This run uses the ASAP7 PDK with modified .lib files. The gates' delay, capacitance and power values were changed, so the results differ from those of the original ASAP7. The other PDK files (.lef, .gds, wire RC) are unchanged.

`config.mk`:
```
export PLATFORM = asap7
export DESIGN_NAME = fetch_unit
export DESIGN_NICKNAME = d
export VERILOG_FILES = /design/src/rtl/fetch_unit.sv
export SDC_FILE = /design/constraint.sdc
export NUM_CORES = 1
export LEC_CHECK = 0
export BC_NLDM_LIB_FILES = /design/modified/asap7sc7p5t_AO_RVT_FF_nldm_211120.lib /design/modified/asap7sc7p5t_INVBUF_RVT_FF_nldm_220122.lib /design/modified/asap7sc7p5t_OA_RVT_FF_nldm_211120.lib /design/modified/asap7sc7p5t_SIMPLE_RVT_FF_nldm_211120.lib /design/modified/asap7sc7p5t_SEQ_RVT_FF_nldm_220123.lib
export BUFFER_PORTS_ARGS = -buffer_cell BUFx4_ASAP7_75t_R
export CAP_MARGIN = 0
export CORE_AREA = 3 3 18.2 18.4
export CORNER = BC
export DETAILED_ROUTE_END_ITERATION = 7
export DIE_AREA = 0 0 21.2 21.4
export PLACE_DENSITY = 0.9
export SYNTH_ARGS = -nofsm -noshare
export SYNTH_HDL_FRONTEND = slang
export SYNTH_SLANG_ARGS = --single-unit
```
`constraint.sdc`:
```
# times in ps, capacitances in fF
create_clock -name clk -period 805 [get_ports clk]
set_clock_uncertainty 5 [all_clocks]
set_input_delay 80.5 -clock clk [delete_from_list [all_inputs] [get_ports clk]]
set_output_delay 80.5 -clock clk [all_outputs]
set_load 5 [all_outputs]
```
`src/rtl/fetch_unit.sv`:
```
// fetch_unit: holds the PC, fetches instructions over req/ack and selects the next PC on commit
module fetch_unit #(
   parameter logic [31:0] RESET_PC = 32'h0000_0000,
   parameter int CNT_W = 32
) (
   input  logic             clk,
   input  logic             rst_n,
   output logic             imem_req,
   output logic [31:0]      imem_addr,
   input  logic             imem_ack,
   input  logic [31:0]      imem_rdata,
   output logic [31:0]      instr,
   output logic [5:0]       opcode,
   output logic             instr_valid,
   output logic [31:0]      pc,
   output logic [31:0]      pc_plus4,
   input  logic             advance,
   input  logic             branch,
   input  logic             zero,
   output logic [CNT_W-1:0] retired_count
);
   typedef enum logic [1:0] {IDLE, FETCH, VALID} state_t;
   state_t state;
   logic [31:0] branchTarget, jumpTarget, nextPc;
   // handshake outputs come straight from the state register, never from inputs
   assign imem_req    = state == FETCH;
   assign instr_valid = state == VALID;
   assign imem_addr   = pc;
   assign opcode      = instr[31:26];
   assign pc_plus4    = pc + 32'd4;
   always_comb begin
      branchTarget = pc_plus4 + {{14{instr[15]}}, instr[15:0], 2'b00};
      jumpTarget   = {pc_plus4[31:28], instr[25:0], 2'b00};
      nextPc       = (opcode == 6'b000010) ? jumpTarget : (branch && zero) ? branchTarget : pc_plus4;
   end
   always_ff @(posedge clk or negedge rst_n) begin
      if (!rst_n) begin
         state         <= IDLE;
         pc            <= RESET_PC;
         instr         <= '0;
         retired_count <= '0;
      end else begin
         case (state)
            IDLE: state <= FETCH;
            FETCH: if (imem_ack) begin
               instr <= imem_rdata;
               state <= VALID;
            end
            VALID: if (advance) begin
               pc            <= nextPc;
               retired_count <= retired_count + CNT_W'(1);
               state         <= FETCH;
            end
            default: state <= IDLE;
         endcase
      end
   end
endmodule

```
`asap7_excerpts/config.mk`:
```
# Some lines of asap7/config.mk
# A value set with ?= is a default, which the design's own settings replace.
export DONT_USE_CELLS          = *x1p*_ASAP7* *xp*_ASAP7*
export DONT_USE_CELLS          += SDF* ICG*
export PLACE_DENSITY ?= 0.60
export MIN_ROUTING_LAYER       ?= M2
export MIN_CLK_ROUTING_LAYER   ?= M4
export MAX_ROUTING_LAYER       ?= M7
```
`asap7_excerpts/tech.lef`:
```
# Some lines of asap7/lef/asap7_tech_1x_201209.lef
LAYER M1
  TYPE ROUTING ;
  DIRECTION VERTICAL ;
  PITCH 0.036 ;
  WIDTH 0.018 ;
END M1
LAYER M2
  TYPE ROUTING ;
  DIRECTION HORIZONTAL ;
  WIDTH 0.018 ;
  PITCH 0.045 0.036 ;
END M2
LAYER M3
  TYPE ROUTING ;
  DIRECTION VERTICAL ;
  PITCH 0.036 ;
  WIDTH 0.018 ;
END M3
LAYER M4
  TYPE ROUTING ;
  DIRECTION HORIZONTAL ;
  PITCH 0.048 ;
  WIDTH 0.024 ;
END M4
LAYER M5
  TYPE ROUTING ;
  DIRECTION VERTICAL ;
  PITCH 0.048 ;
  WIDTH 0.024 ;
END M5
LAYER M6
  TYPE ROUTING ;
  DIRECTION HORIZONTAL ;
  PITCH 0.064 ;
  WIDTH 0.032 ;
END M6
LAYER M7
  TYPE ROUTING ;
  DIRECTION VERTICAL ;
  PITCH 0.064 ;
  WIDTH 0.032 ;
  TYPE ROUTING ;
  DIRECTION VERTICAL ;
END M7
# Some lines of asap7/lef/asap7sc7p5t_28_R_1x_220121a.lef
SITE asap7sc7p5t
  CLASS CORE ;
  SIZE 0.054 BY 0.270 ;
END asap7sc7p5t
```
`asap7_excerpts/setRC.tcl`:
```
# Some lines of asap7/setRC.tcl
# kohm/um and fF/um, for estimates until the routed wires are extracted.
set_layer_rc -layer M2 -resistance 4.62311E-02 -capacitance 1.84542E-01
set_layer_rc -layer M3 -resistance 3.63251E-02 -capacitance 1.53955E-01
set_layer_rc -layer M4 -resistance 2.03083E-02 -capacitance 1.89434E-01
set_layer_rc -layer M5 -resistance 1.93005E-02 -capacitance 1.71593E-01
set_layer_rc -layer M6 -resistance 1.18619E-02 -capacitance 1.76146E-01
set_layer_rc -layer M7 -resistance 1.25311E-02 -capacitance 1.47030E-01
set_wire_rc -signal -resistance 3.23151E-02 -capacitance 1.73323E-01
set_wire_rc -clock -resistance 5.13971E-02 -capacitance 1.44549E-01
```
`asap7_excerpts/modified/cells.lib`:
```
/* Modified .lib (not the original ASAP7 values) */
/* An excerpt, not the whole library; the values are the modified ones that the flow read. It holds,
   for a selection of cell families, the type with the most instances after synthesis of run 1. It
   also covers part of the worst setup path after layout of run 1. Some of that path's arcs have
   their delay table, with only the index points near the path's slews and loads. Of an arc's
   conditions, only those that set its delay on the path are kept. The other tables are samples, cut
   to their first index points. Units and nominal conditions, the same in each file, are given once.
   Other cells, attributes and tables are omitted. */
/* /design/modified/asap7sc7p5t_AO_RVT_FF_nldm_211120.lib (modified) */
library (asap7sc7p5t_AO_RVT_FF_nldm_211120) {
  delay_model : table_lookup;
  capacitive_load_unit (1,ff);
  leakage_power_unit : "1pW";
  time_unit : "1ps";
  voltage_unit : "1V";
  nom_voltage : 0.77;
  lu_table_template (delay_template_7x7_x1) {
    variable_1 : input_net_transition;
    variable_2 : total_output_net_capacitance;
  }
  power_lut_template (power_template_7x7_x1) {
    variable_1 : input_transition_time;
    variable_2 : total_output_net_capacitance;
  }
  cell (AO21x1_ASAP7_75t_R) {
    area : 0.08748;
    leakage_power () {
      value : 83.6554;
    }
    pin (Y) {
      direction : output;
      function : "(A1 * A2) + (B)";
      max_capacitance : 46.08;
      timing () {
        related_pin : "A1";
        timing_sense : positive_unate;
        timing_type : combinational;
        cell_rise (delay_template_7x7_x1) {
          index_1 ("5, 10");
          index_2 ("0.72, 1.44");
          values ( \
            "15.751, 18.6568", \
            "16.8726, 19.783" \
          );
        }
      }
      internal_power () {
        related_pin : "B";
        when : "(!A1 * !A2)";
        rise_power (power_template_7x7_x1) {
          index_1 ("5, 10, 20");
          index_2 ("0.72, 1.44");
          values ( \
            "0.0934222, 0.0978173", \
            "0.0889365, 0.092553", \
            "0.08631, 0.0895883" \
          );
        }
      }
    }
    pin (A1) {
      direction : input;
      capacitance : 0.620008;
      rise_capacitance : 0.620008;
      fall_capacitance : 0.611597;
    }
    pin (A2) {
      direction : input;
      capacitance : 0.634173;
      rise_capacitance : 0.634173;
      fall_capacitance : 0.634001;
    }
    pin (B) {
      direction : input;
      capacitance : 0.634463;
      rise_capacitance : 0.626818;
      fall_capacitance : 0.634463;
    }
  }
}
/* /design/modified/asap7sc7p5t_INVBUF_RVT_FF_nldm_220122.lib (modified) */
library (asap7sc7p5t_INVBUF_RVT_FF_nldm_211120) {
  lu_table_template (delay_template_7x7_x1) {
    variable_1 : input_net_transition;
    variable_2 : total_output_net_capacitance;
  }
  cell (BUFx2_ASAP7_75t_R) {
    area : 0.0729;
    leakage_power () {
      value : 113.942;
    }
    pin (Y) {
      direction : output;
      function : "A";
      max_capacitance : 92.16;
    }
    pin (A) {
      direction : input;
      capacitance : 0.640517;
      rise_capacitance : 0.640517;
      fall_capacitance : 0.640144;
    }
  }
  cell (BUFx4_ASAP7_75t_R) {
    area : 0.10206;
    pin (Y) {
      direction : output;
      function : "A";
      max_capacitance : 184.32;
      timing () {
        related_pin : "A";
        timing_sense : positive_unate;
        timing_type : combinational;
        cell_rise (delay_template_7x7_x1) {
          index_1 ("10, 20, 40");
          index_2 ("2.88, 5.76");
          values ( \
            "29.0444, 33.1139", \
            "33.688, 37.6292", \
            "41.4046, 45.4092" \
          );
        }
      }
    }
    pin (A) {
      direction : input;
      capacitance : 0.645982;
      rise_capacitance : 0.645982;
      fall_capacitance : 0.645453;
    }
  }
  cell (INVx1_ASAP7_75t_R) {
    area : 0.04374;
    leakage_power () {
      value : 26.093;
    }
    pin (Y) {
      direction : output;
      function : "!A";
      max_capacitance : 46.08;
      timing () {
        related_pin : "A";
        timing_sense : negative_unate;
        timing_type : combinational;
        cell_rise (delay_template_7x7_x1) {
          index_1 ("10, 20");
          index_2 ("2.88, 5.76");
          values ( \
            "12.84, 20.5916", \
            "16.3958, 24.1515" \
          );
        }
      }
    }
    pin (A) {
      direction : input;
      capacitance : 0.888831;
      rise_capacitance : 0.888781;
      fall_capacitance : 0.888831;
    }
  }
}
/* /design/modified/asap7sc7p5t_OA_RVT_FF_nldm_211120.lib (modified) */
library (asap7sc7p5t_OA_RVT_FF_nldm_211120) {
  lu_table_template (delay_template_7x7_x1) {
    variable_1 : input_net_transition;
    variable_2 : total_output_net_capacitance;
  }
  cell (OA21x2_ASAP7_75t_R) {
    area : 0.10206;
    leakage_power () {
      value : 137.336;
    }
    pin (Y) {
      direction : output;
      function : "(A1 * B) + (A2 * B)";
      max_capacitance : 92.16;
      timing () {
        related_pin : "A1";
        timing_sense : positive_unate;
        timing_type : combinational;
        cell_rise (delay_template_7x7_x1) {
          index_1 ("5, 10, 20");
          index_2 ("1.44, 2.88");
          values ( \
            "19.4095, 22.55", \
            "21.2232, 24.3643", \
            "24.7004, 27.8092" \
          );
        }
      }
    }
    pin (A1) {
      direction : input;
      capacitance : 0.766763;
      rise_capacitance : 0.756549;
      fall_capacitance : 0.766763;
    }
    pin (A2) {
      direction : input;
      capacitance : 0.804128;
      rise_capacitance : 0.804128;
      fall_capacitance : 0.804042;
    }
    pin (B) {
      direction : input;
      capacitance : 0.789038;
      rise_capacitance : 0.789038;
      fall_capacitance : 0.780272;
    }
  }
}
/* /design/modified/asap7sc7p5t_SIMPLE_RVT_FF_nldm_211120.lib (modified) */
library (asap7sc7p5t_SIMPLE_RVT_FF_nldm_250407) {
  lu_table_template (delay_template_7x7) {
    variable_1 : input_net_transition;
    variable_2 : total_output_net_capacitance;
  }
  power_lut_template (power_template_7x7) {
    variable_1 : input_transition_time;
    variable_2 : total_output_net_capacitance;
  }
  cell (AND2x2_ASAP7_75t_R) {
    area : 0.08748;
    cell_leakage_power : 74.9394;
    leakage_power () {
      value : 74.9394;
    }
    pin (Y) {
      direction : output;
      function : "(A * B)";
      max_capacitance : 92.16;
      timing () {
        related_pin : "A";
        timing_sense : positive_unate;
        timing_type : combinational;
        cell_rise (delay_template_7x7) {
          index_1 ("5, 10, 20");
          index_2 ("1.44, 2.88");
          values ( \
            "13.9268, 16.3115", \
            "14.8564, 17.2388", \
            "16.5154, 18.9104" \
          );
        }
      }
    }
    pin (A) {
      direction : input;
      capacitance : 0.537251;
      rise_capacitance : 0.537251;
      fall_capacitance : 0.526524;
    }
    pin (B) {
      direction : input;
      capacitance : 0.54816;
      rise_capacitance : 0.547332;
      fall_capacitance : 0.54816;
    }
  }
  cell (FAx1_ASAP7_75t_R) {
    area : 0.20412;
    cell_leakage_power : 141.067;
    leakage_power () {
      value : 141.067;
    }
    pin (CON) {
      direction : output;
      function : "(!A * !B) + (!A * !CI) + (!B * !CI)";
      max_capacitance : 46.08;
      timing () {
        related_pin : "A";
        timing_sense : negative_unate;
        timing_type : combinational;
        cell_rise (delay_template_7x7) {
          index_1 ("5, 10");
          index_2 ("0.72, 1.44");
          values ( \
            "16.8553, 21.3912", \
            "18.4805, 23.0316" \
          );
        }
      }
    }
    pin (SN) {
      direction : output;
      function : "(A * B * !CI) + (A * !B * CI) + (!A * B * CI) + (!A * !B * !CI)";
      max_capacitance : 46.08;
    }
    pin (A) {
      direction : input;
      capacitance : 1.96155;
      rise_capacitance : 1.96155;
      fall_capacitance : 1.95974;
    }
    pin (B) {
      direction : input;
      capacitance : 2.1523;
      rise_capacitance : 2.14916;
      fall_capacitance : 2.1523;
    }
    pin (CI) {
      direction : input;
      capacitance : 1.58524;
      rise_capacitance : 1.58308;
      fall_capacitance : 1.58524;
    }
  }
  cell (NAND2x1_ASAP7_75t_R) {
    area : 0.08748;
    cell_leakage_power : 82.5158;
    leakage_power () {
      value : 82.5158;
    }
    pin (Y) {
      direction : output;
      function : "(!A) + (!B)";
      max_capacitance : 46.08;
      timing () {
        related_pin : "A";
        timing_sense : negative_unate;
        timing_type : combinational;
        cell_rise (delay_template_7x7) {
          index_1 ("5, 10, 20");
          index_2 ("0.72, 1.44, 2.88");
          values ( \
            "8.76308, 11.0256, 15.4237", \
            "10.6152, 12.8913, 17.3193", \
            "13.8926, 16.6007, 21.2033" \
          );
        }
      }
    }
    pin (A) {
      direction : input;
      capacitance : 1.23004;
      rise_capacitance : 1.23004;
      fall_capacitance : 1.19165;
    }
    pin (B) {
      direction : input;
      capacitance : 1.23183;
      rise_capacitance : 1.22999;
      fall_capacitance : 1.23183;
    }
  }
  cell (NOR2x1_ASAP7_75t_R) {
    area : 0.08748;
    cell_leakage_power : 37.157;
    leakage_power () {
      value : 37.157;
    }
    pin (Y) {
      direction : output;
      function : "(!A * !B)";
      max_capacitance : 46.08;
      timing () {
        related_pin : "B";
        timing_sense : negative_unate;
        timing_type : combinational;
        cell_rise (delay_template_7x7) {
          index_1 ("10, 20, 40, 80");
          index_2 ("0.72, 1.44, 2.88");
          values ( \
            "7.71829, 9.9016, 13.908", \
            "9.57469, 12.4976, 17.1868", \
            "12.0618, 15.8611, 21.984", \
            "15.3215, 20.2958, 28.3789" \
          );
        }
      }
    }
    pin (A) {
      direction : input;
      capacitance : 1.27464;
      rise_capacitance : 1.23172;
      fall_capacitance : 1.27464;
    }
    pin (B) {
      direction : input;
      capacitance : 1.2919;
      rise_capacitance : 1.2919;
      fall_capacitance : 1.28961;
    }
  }
  cell (OR3x1_ASAP7_75t_R) {
    area : 0.08748;
    cell_leakage_power : 84.4558;
    leakage_power () {
      value : 84.4558;
    }
    pin (Y) {
      direction : output;
      function : "(A) + (B) + (C)";
      max_capacitance : 46.08;
    }
    pin (A) {
      direction : input;
      capacitance : 0.797508;
      rise_capacitance : 0.797508;
      fall_capacitance : 0.79601;
    }
    pin (B) {
      direction : input;
      capacitance : 0.748088;
      rise_capacitance : 0.733781;
      fall_capacitance : 0.748088;
    }
    pin (C) {
      direction : input;
      capacitance : 0.788447;
      rise_capacitance : 0.772459;
      fall_capacitance : 0.788447;
    }
  }
  cell (OR5x1_ASAP7_75t_R) {
    area : 0.11664;
    pin (Y) {
      direction : output;
      function : "(A) + (B) + (C) + (D) + (E)";
      max_capacitance : 46.08;
      timing () {
        related_pin : "A";
        timing_sense : positive_unate;
        timing_type : combinational;
        cell_fall (delay_template_7x7) {
          index_1 ("40, 80");
          index_2 ("5.76, 11.52, 23.04");
          values ( \
            "68.8003, 89.046, 126.407", \
            "79.2044, 99.8324, 137.469" \
          );
        }
      }
    }
    pin (A) {
      direction : input;
      capacitance : 0.692155;
      rise_capacitance : 0.692155;
      fall_capacitance : 0.689832;
    }
    pin (B) {
      direction : input;
      capacitance : 0.637423;
      rise_capacitance : 0.623522;
      fall_capacitance : 0.637423;
    }
    pin (C) {
      direction : input;
      capacitance : 0.634978;
      rise_capacitance : 0.620403;
      fall_capacitance : 0.634978;
    }
    pin (D) {
      direction : input;
      capacitance : 0.635474;
      rise_capacitance : 0.619766;
      fall_capacitance : 0.635474;
    }
    pin (E) {
      direction : input;
      capacitance : 0.685212;
      rise_capacitance : 0.668504;
      fall_capacitance : 0.685212;
    }
  }
  cell (TIEHIx1_ASAP7_75t_R) {
    area : 0.04374;
    cell_leakage_power : 0.959979;
    leakage_power () {
      value : 0.959979;
    }
    pin (H) {
      direction : output;
      function : "1";
    }
  }
  cell (XNOR2x2_ASAP7_75t_R) {
    area : 0.16038;
    cell_leakage_power : 132.754;
    leakage_power () {
      value : 132.754;
    }
    pin (Y) {
      direction : output;
      function : "(A * B) + (!A * !B)";
      max_capacitance : 92.16;
      timing () {
        related_pin : "B";
        timing_sense : negative_unate;
        timing_type : combinational;
        when : "!A";
        cell_fall (delay_template_7x7) {
          index_1 ("10, 20");
          index_2 ("2.88, 5.76, 11.52");
          values ( \
            "32.6022, 37.4901, 45.9886", \
            "34.8005, 39.6995, 48.2087" \
          );
        }
      }
      internal_power () {
        related_pin : "B";
        rise_power (power_template_7x7) {
          index_1 ("5, 10");
          index_2 ("1.44, 2.88, 5.76");
          values ( \
            "1.08907, 1.10626, 1.12084", \
            "1.07867, 1.09483, 1.1103" \
          );
        }
      }
    }
    pin (A) {
      direction : input;
      capacitance : 1.26622;
      rise_capacitance : 1.25872;
      fall_capacitance : 1.26622;
    }
    pin (B) {
      direction : input;
      capacitance : 1.18678;
      rise_capacitance : 1.18678;
      fall_capacitance : 1.07431;
    }
  }
}
/* /design/modified/asap7sc7p5t_SEQ_RVT_FF_nldm_220123.lib (modified) */
library (asap7sc7p5t_SEQ_RVT_FF_nldm_220123) {
  lu_table_template (delay_template_7x7) {
    variable_1 : input_net_transition;
    variable_2 : total_output_net_capacitance;
  }
  power_lut_template (passive_power_template_7x1) {
    variable_1 : input_transition_time;
  }
  cell (DFFASRHQNx1_ASAP7_75t_R) {
    area : 0.37908;
    leakage_power () {
      value : 272.66;
    }
    pin (QN) {
      direction : output;
      function : "IQN";
      max_capacitance : 46.08;
      timing () {
        related_pin : "CLK";
        timing_sense : non_unate;
        timing_type : rising_edge;
        cell_fall (delay_template_7x7) {
          index_1 ("10, 20, 40");
          index_2 ("2.88, 5.76, 11.52");
          values ( \
            "48.7774, 58.5041, 74.1947", \
            "51.6101, 61.3373, 77.0251", \
            "55.7891, 65.5242, 81.2216" \
          );
        }
      }
    }
    pin (CLK) {
      direction : input;
      capacitance : 0.472963;
      rise_capacitance : 0.472963;
      fall_capacitance : 0.472781;
      internal_power () {
        when : "(!D * !RESETN * !SETN * !QN)";
        rise_power (passive_power_template_7x1) {
          index_1 ("5, 10, 20");
          values ( \
            "0.41478, 0.408778, 0.402965" \
          );
        }
      }
    }
    pin (D) {
      direction : input;
      capacitance : 0.586023;
      rise_capacitance : 0.586023;
      fall_capacitance : 0.58328;
    }
    pin (RESETN) {
      direction : input;
      capacitance : 0.754734;
      rise_capacitance : 0.754734;
      fall_capacitance : 0.752285;
    }
    pin (SETN) {
      direction : input;
      capacitance : 1.09459;
      rise_capacitance : 1.09238;
      fall_capacitance : 1.09459;
    }
    ff (IQN,IQNN) {
      clear : "!SETN";
      clocked_on : "CLK";
      next_state : "!D";
      preset : "!RESETN";
    }
  }
}
```
# results with the modified .lib
Yosys cells after proc, flatten, opt, wreduce, memory -nomap -nowiden

Index checks and enable logic that the tools add are counted.

Multiplexer cells: 5
Add/sub/neg operators: 3
Eq/ne operators: 5
Reductions and logical operators: 5

Operators by type and width:

| operator                                                                | count |
|---|---|
| 32-bit two-way mux                                                      | 2 |
| 32-bit by 1-bit adder with 32-bit output, second input constant         | 1 |
| 32-bit by 3-bit adder with 32-bit output, second input constant         | 1 |
| 32-bit adder                                                            | 1 |
| 6-bit by 2-bit == test with 1-bit output, second input constant         | 1 |
| 2-bit one-hot mux with 3 select lines                                   | 1 |
| 2-bit AND reduction                                                     | 3 |
| 2-bit two-way mux                                                       | 2 |
| 2-bit by 1-bit inequality test with 1-bit output, second input constant | 2 |
| 2-bit by 1-bit == test with 1-bit output, second input constant         | 1 |
| 2-bit == test, second input constant                                    | 1 |
| 2-bit logical NOT                                                       | 1 |
| 1-bit logical AND                                                       | 1 |

Output and inout bits: 168
Input bits: 38
Word-level logic and storage cells: 22
Flip-flop bits (word level): 98

Depth between registers and ports, before layout

Gate-level depths: netlist of run 1.

Depth in word-level cells: 4
Depth in mapped cells: 15
Gate-level depth less buffers: 14

Worst setup path before layout of run 1

No wires, ideal clock.

Path kind: flip-flop to flip-flop
Start: register pc[2] (netlist: imem_addr[2])
End: register pc[31] (netlist: imem_addr[31])
Path slack: 192.6 ps
Required time: 785.0 ps
Path buffers: 3
Period minus slack after synthesis: 612.4 ps
Arrival: 592.3 ps
Setup time: 15.0 ps
Cell stages (with the launch flop): 15
Cell sequence: DFFASRHQNx1 -> BUFx2 -> OR5x1 -> BUFx2 -> OR4x1 -> OR4x1 -> BUFx2 -> OR4x1 -> NOR2x1 -> XNOR2x2 -> INVx1 -> AO32x1 -> AO31x2 -> OR5x1 -> AND4x1

Word-level cells in the longest chain between the ends: 4

RTL lines:

| what                                     | RTL line | source |
|---|---|---|
| start, declared                          | 15       | `output logic [31:0] pc,` |
| start signal, assigned                   | 50       | `pc <= nextPc;` |
| 32-bit by 3-bit adder with 32-bit output | 30       | `assign pc_plus4 = pc + 32'd4;` |
| named net pc_plus4[30]                   | 16       | `output logic [31:0] pc_plus4,` |
| 32-bit adder                             | 32       | `branchTarget = pc_plus4 + {{14{instr[15]}}, instr[15:0], 2'b00};` |
| 32-bit two-way mux (2 in a row)          | 34       | `nextPc = (opcode == 6'b000010) ? jumpTarget : (branch && zero) ? branchTarget : pc_plus4;` |

The timed path passes the listed nets, and every way through them passes these cells.
A chain may end at the register's enable or synchronous reset.

Final worst setup path of run 1

Start: register pc[2] (netlist: imem_addr[2])
End: output port pc_plus4[30]

Word-level cells in the longest chain between the ends: 1

RTL lines:

| what                                     | RTL line |
|---|---|
| 32-bit by 3-bit adder with 32-bit output | 30 |
| end, declared                            | 16 |

No other way between the ends.

Use of the excerpt's cells after synthesis of run 1

Cells by type:

| cell type        | count | area of all instances (µm²) |
|---|---|---|
| INVx1            | 126   | 5.511 |
| BUFx2            | 102   | 7.436 |
| DFFASRHQNx1      | 96    | 36.392 |
| AO21x1           | 93    | 8.136 |
| XNOR2x2          | 71    | 11.387 |
| OR3x1            | 60    | 5.249 |
| NOR2x1           | 57    | 4.986 |
| AND2x2           | 45    | 3.937 |
| NAND2x1          | 39    | 3.412 |
| OA21x2           | 38    | 3.878 |
| OR5x1            | 14    | 1.633 |
| FAx1             | 2     | 0.408 |
| TIEHIx1          | 1     | 0.044 |
| other types (30) | 254   | 31.726 |
| total            | 998   | 124.134 |

Worst setup path after layout of run 1, arc by arc

Loads are pin plus wire capacitance. Wire resistance can move a delay away from a plain table lookup.

Path kind: flip-flop to output port
Clock arrival at the launching flip-flop: 81.6 ps

Arcs:

| cell type   | arc       | edge in and out | wire delay to the input (ps) | input transition (ps) | fanout | output load (fF) | arc delay (ps) |
|---|---|---|---|---|---|---|---|
| DFFASRHQNx1 | CLK to QN | rise to fall    | 0.0                          | 39.3                  | 11     | 11.33            | 78.9 |
| OR5x1       | A to Y    | fall to fall    | 3.3                          | 72.1                  | 10     | 11.47            | 96.5 |
| OR4x1       | B to Y    | fall to fall    | 2.1                          | 92.7                  | 8      | 7.72             | 80.5 |
| OR4x1       | C to Y    | fall to fall    | 2.0                          | 65.8                  | 12     | 14.28            | 92.9 |
| OR4x1       | C to Y    | fall to fall    | 6.8                          | 114.6                 | 3      | 3.60             | 67.0 |
| NOR2x1      | B to Y    | fall to rise    | 0.4                          | 36.6                  | 1      | 1.33             | 14.7 |
| XNOR2x2     | B to Y    | rise to fall    | 0.1                          | 18.9                  | 4      | 3.75             | 35.8 |
| INVx1       | A to Y    | fall to rise    | 0.3                          | 17.2                  | 5      | 4.19             | 18.7 |
| BUFx4       | A to Y    | rise to rise    | 0.4                          | 29.5                  | 1      | 5.73             | 40.7 |

Arrival: 624.0 ps
Required time: 719.5 ps
Path slack: 95.5 ps

# results with the modified .lib
==> flow_metrics.tcl, run 1 <==
set metrics [dict create \
    clock_latency_ps 84 \
    num-nets-final 1248 \
    chipWidth_microns 21.2 \
    min_path_type "input port to async pin" \
    final_max_slew_viol_count 0 \
    wirelength_microns 3550 \
    core_sq_um 229 \
    diodes 0 \
    syn_to_final_growth_pct 18.8 \
    multiInputGateArea_sq_um 74.7 \
    io_buffers 199 \
    vdd_drop_max_v 0.00404 \
    slowest_stage "OR5x1" \
    dp_cells 1309 \
    synth_area_leader_cell "DFFASRHQNx1" \
    max_freq_mhz 1410 \
    grt_max_degree 66 \
    cts_root_buf "BUFx4" \
    worstPathRequired_ps 720 \
    cts_resized 0 \
    postCtsSetupBuffers 0 \
    postSynthCellCount 998 \
    cts_buffer_depth 2 \
    yosysSeqAreaShare_pct 29.3 \
    register_area_sq_um 36.4 \
    ys_top_cells_by_area "DFFASRHQNx1 (29%), XNOR2x2 (9.2%), AO21x1 (6.6%)" \
    dp_hpwl_microns 2770 \
    min_period_over_period_pct 88.1 \
    post_drt_wl_per_cell_microns 2.68 \
    final_antenna_net_count 0 \
    cts_max_level 3 \
    post-synth-top-count-cell "INVx1" \
    finalCriticalPeriod_ps 709 \
    synth_seq_cells 96 \
    grtUsageTotal_pct 8.98 \
    initial_core_util_pct 54.1 \
    final_cell_count_no_fill 1325 \
    synth_ff_type "DFFASRHQNx1" \
    end_kind "primary output" \
    path_cells "OR5x1 > OR4x1 > OR4x1 > OR4x1 > NOR2x1 > XNOR2x2 > INVx1 > BUFx4" \
    final_util_pct 64.3 \
    tns_ps 0 \
    slew-limit-headroom_pct 23.5 \
    initialDrtViolationCount 241 \
    outcome "complete, no violations" \
    worstMarginPinSlew_ps 245 \
    cp-start-kind "flip-flop" \
    grt_pass1_wl_microns 5240 \
    powerDensity_nw_per_um2 13700 \
    nFillCells 1147 \
    cap_violations 0 \
    overflow 0 \
    netlist.area_leader.share_pct 29.3 \
    die-area_sq_um 454 \
    hold_ws_ps 6.40 \
    grt_pass1_vias 9239 \
    yosysWarnings 1 \
    cts_hold_buf 0 \
    cpPeakStageDelay_ps 96 \
    numCtsBuffers 9 \
    io_pins 206 \
    leakagePower_nw 91.9 \
    rsz0062_at_grt "no" \
    critPathMostFrequentCell "OR4x1" \
    drc 0 \
    cp_data_arrival_time_ps 624 \
    fp.dieH_microns 21.4 \
    critPathKind "flip-flop to primary output" \
    ys_types 43 \
    path_clk_slew_ps 40 \
    synth_common_cells "INVx1 (126), BUFx2 (102), DFFASRHQNx1 (96)" \
    vias_per_cell 7.86 \
    async_flop_share_pct 100 \
    core.rowCount 56 \
    syn-cell-area_sq_um 124 \
    layout-drive-gt1-share_pct 36.4 \
    syn_area_per_cell_sq_um 0.124 \
    drt_pass1_iterations 4 \
    cts.sinks 96 \
    finalHoldViolCount 0 \
    vias 10411 \
    routabilityCongestion 0.602 \
    worst-path-max-fanout 12 \
    cts_tree "built" \
    setup_viol 0 \
]
-- critical path, delay by kind of cell, from the launching register on --
kind	cells	cell delay (ps)
AND/OR/NAND/NOR	5	352
flip-flops	1	79
buffers and inverters	2	59
XOR/XNOR	1	36
-- cell type report --
type	instances	area share, %
Inverter	126	3.74
Sequential cell	96	24.7
Timing Repair Buffer	201	13.9
Clock inverter	7	1.15
Multi-Input combinational cell	672	50.7
Tie cell	102	3.03
Tap cell	112	2.21
Clock buffer	9	0.623
-- state kept, by name, indices dropped and copies added, names as in the netlist --
name           flops
imem_addr         30
instr             32
retired_count     32
state              2
-- cell families after synthesis --
group                      after synthesis  share of synthesized area, %
and+or+nand+nor                        328                          24.9
AOI/OAI and AO/OA                      261                          24.6
buffers and inverters                  228                          10.4
DFF                                     96                          29.3
xor gates and xnor gates                79                          10.2
adders and majority gates                4                         0.540
other                                    2                        0.0705
-- report_power, final --
part / total [mW] / leakage (nW) / internal [mW] / switching (mW)
registers: 0.476 / 16.1 / 0.328 / 0.148
clock network: 0.116 / 1.47 / 0.0336 / 0.0824
logic: 1.43 / 74.3 / 0.619 / 0.810
-- per-layer routing --
| metal | track usage (%) | wire [microns] | vias up |
|---|---|---|---|
| M6 | 0 | 3 | 0 |
| M1 | - | - | 3716 |
| M3 | 18.0 | 1680 | 991 |
| M7 | 0 | 0 | - |
| M2 | 17.6 | 1020 | 5546 |
| M5 | 2.63 | 174 | 6 |
| M4 | 5.60 | 662 | 152 |
-- layout by cell type (no fill, tap or decap), drive strengths merged, types with 20 or more instances in the layout --
| cell | instances |
|---|---|
| AND3 | 38 |
| OAI21 | 27 |
| AND2 | 45 |
| OR4 | 20 |
| AO21 | 93 |
| INV | 129 |
| TIEHI | 96 |
| NOR2 | 57 |
| DFFASRHQN | 96 |
| OA21 | 38 |
| OR3 | 62 |
| NAND2 | 39 |
| XNOR2 | 72 |
| BUF | 210 |
-- worst paths after layout --
check	start	endpoint	slack, ps	depth (start not counted)
min in group clk	imem_rdata[15]	instr[15]	17	2
max in group asynchronous	rst_n	instr[1]	648	2
max reg2reg	imem_addr[2]	imem_addr[31]	164	12
min reg2reg	retired_count[31]	retired_count[31]	40	2
max	imem_addr[2]	pc_plus4[30]	96	8
min	rst_n	imem_addr[15]	6	1
-- through the flow --
stage	worst slack [ps]	cell area [sq um]	power [mW]
finish	95.5	147	2.02
detailed placement	161	145	1.91
CTS	102	147	2.02
global placement	167	145	1.89
floorplan	193	129	1.61
global route	81.7	147	2.08
Power figures use the tool's default switching activity.
==> run 2: changes to the inputs <==
==> config.mk (replaced) <==
export PLATFORM = asap7
export DESIGN_NAME = fetch_unit
export DESIGN_NICKNAME = d
export VERILOG_FILES = /design/src/rtl/fetch_unit.sv
export SDC_FILE = /design/constraint.sdc
export NUM_CORES = 1
export LEC_CHECK = 0
export ABC_AREA = 0
export BC_NLDM_LIB_FILES = /design/modified/asap7sc7p5t_AO_RVT_FF_nldm_211120.lib /design/modified/asap7sc7p5t_INVBUF_RVT_FF_nldm_220122.lib /design/modified/asap7sc7p5t_OA_RVT_FF_nldm_211120.lib /design/modified/asap7sc7p5t_SIMPLE_RVT_FF_nldm_211120.lib /design/modified/asap7sc7p5t_SEQ_RVT_FF_nldm_220123.lib
export BUFFER_PORTS_ARGS = -buffer_cell BUFx4_ASAP7_75t_R
export CAP_MARGIN = 0
export CELL_PAD_IN_SITES_DETAIL_PLACEMENT = 0
export CELL_PAD_IN_SITES_GLOBAL_PLACEMENT = 1
export CORE_AREA = 3 3 19.9 20.1
export CORNER = BC
export DETAILED_ROUTE_END_ITERATION = 7
export DIE_AREA = 0 0 22.9 23.1
export PLACE_DENSITY = 0.93
export RECOVER_POWER = 100
export SYNTH_ARGS = -nofsm -noshare
export SYNTH_HDL_FRONTEND = slang
export SYNTH_SLANG_ARGS = --single-unit
# results with the modified .lib
==> run 2 against run 1 <==
  * The flow now finishes with violations (capacitance limit, slew limit)
  * Final cell count is 0.91% higher
  * Worst setup slack better by 2.4 ps
  * Largest cell class unchanged
  * Clock-buffer cell count is 1 higher
  * Critical path type unchanged
==> flow_metrics.tcl, run 2 (synthesized netlist as in run 1, its figures left out) <==
set metrics [dict create \
    place_ws_ps 161 \
    cts_max_level 3 \
    outcome "complete, but fails checks" \
    routabilityCongestion 0.573 \
    stdcell_area_sq_um 147 \
    path_clk_slew_ps 36 \
    die-area_sq_um 529 \
    cpPeakStageDelay_ps 94 \
    final_max_slew_viol_count 114 \
    wirelength_microns 3630 \
    grt_pass1_vias 8934 \
    overflow 0 \
    syn_to_final_growth_pct 18.3 \
    final_util_pct 52.1 \
    violations "capacitance limit, slew limit" \
    timing.critical_path.buf_inv 2 \
    final_antenna_net_count 0 \
    finalHoldViolCount 0 \
    worst-path-max-fanout 12 \
    cts_resized 0 \
    worstPathRequired_ps 720 \
    intPower_uw 985 \
    cap_violations 2 \
    worstReg2RegStart "imem_addr[2]" \
    cts_hold_buf 0 \
    diodes 0 \
    tns_ps 0 \
    placed_area_sq_um 145 \
    cp_data_arrival_time_ps 622 \
    clock_power_share_pct 5.1 \
    slowest_stage "OR5x1" \
    combPwrFrac_pct 71.7 \
    grt_pass1_wl_microns 5330 \
    io_pins 206 \
    cp_top_family "simple AND/OR/NAND/NOR gates" \
    postCtsSetupBuffers 0 \
    min_period_over_period_pct 87.8 \
    clock_latency_ps 81 \
    hold_ws_ps 20.9 \
    core.rowCount 62 \
    final_common_cell "BUFx4" \
    grt_max_degree 66 \
    vias 10096 \
    cts_buffer_depth 2 \
    setup_viol 0 \
    path_cells "OR5x1 > OR4x1 > OR4x1 > OR4x1 > NOR2x1 > XNOR2x2 > INVx1 > BUFx4" \
    worstMarginPinSlew_ps 457 \
    io_buffers 199 \
    hp-start "imem_rdata[14]" \
    layout_setup_ws_ps 98.0 \
    leakagePower_nw 91.4 \
    seq_power_share_pct 23.2 \
    swShare_pct 51.0 \
    dp_hpwl_microns 2840 \
    numCtsBuffers 9 \
    cp-start-kind "flip-flop" \
    end_kind "primary output" \
    chipWidth_microns 22.9 \
    cts.sinks 96 \
    power.switching_mw 1.02 \
    finalCriticalPeriod_ps 707 \
    drc 0 \
    drt_pass1_iterations 4 \
    slew-limit-headroom_pct -42.7 \
    initial_core_util_pct 44.0 \
    num-nets-final 1248 \
    rsz0062_at_grt "no" \
    layout-drive-gt1-share_pct 36.1 \
    initialDrtViolationCount 283 \
    max_freq_mhz 1410 \
    vias_per_cell 7.55 \
    layout_common_cells "BUFx4 (207), INVx1 (126), DFFASRHQNx1 (96), TIEHIx1 (96), AO21x1 (93)" \
    critPathKind "flip-flop to primary output" \
    core_sq_um 282 \
    cp-startpoint "imem_addr[2]" \
    min_path_type "input port to flip-flop" \
    cts_root_buf "BUFx4" \
    powerDensity_nw_per_um2 13700 \
    critPathMostFrequentCell "OR4x1" \
    post_drt_wl_per_cell_microns 2.71 \
    fp.dieH_microns 23.1 \
    vdd_drop_max_v 0.00415 \
    grtUsageTotal_pct 7.99 \
    cts_tree "built" \
]
-- run 2: path summary, 6_finish.rpt --
| path | endpoint | slack, ps | depth (start not counted) |
|---|---|---|---|
| max | pc_plus4[30] | 98 | 8 |
| min | instr[14] | 21 | 2 |
| max reg2reg | imem_addr[31] | 165 | 12 |
| min reg2reg | retired_count[31] | 41 | 2 |
| max in group asynchronous | instr[30] | 561 | 2 |
| min in group asynchronous | imem_addr[8] | 47 | 1 |
-- run 2: layout make-up --
class / count / area (sq um)
multi-input combinational: 672 / 74.6
clock buffer: 10 / 0.991
inverter: 126 / 5.51
timing repair buffer: 201 / 20.4
tie: 102 / 4.46
fill: 1520 / 135
clock inverter: 6 / 0.758
tap: 124 / 3.62
sequential: 96 / 36.4
-- run 2: stage by stage --
step / cells / total power, mW
after floorplan: 1098 / 1.61
after global placement: 1321 / 1.90
after detailed placement: 1321 / 1.91
after CTS: 1337 / 2.01
after global routing: 1337 / 2.08
final: 1337 / 2.01
-- run 2: worst reg2reg max path: cells and delay by family, from the launching register on --
family | cells | stage delay, ps
AND/OR/NAND/NOR | 8 | 429
flip-flops | 1 | 78
AO/OA/AOI/OAI | 2 | 58
XOR/XNOR | 1 | 34
buffers and inverters | 1 | 23
-- run 2: routing by layer --
layer | wire length (microns) | track usage, %
M2 | 1220 | 16.3
M3 | 1640 | 15.2
M4 | 568 | 4.86
M5 | 200 | 2.78
M6 | 0 | 0
M7 | 0 | 0
-- run 2: power groups by stage --
| stage | logic (mW) | registers, mW | clock network, mW |
|---|---|---|---|
| after floorplan | 1.21 | 0.398 | 0 |
| after global placement | 1.43 | 0.470 | 0 |
| after detailed placement | 1.44 | 0.472 | 0 |
| after CTS | 1.44 | 0.465 | 0.105 |
| after global routing | 1.50 | 0.474 | 0.110 |
| final | 1.44 | 0.466 | 0.103 |
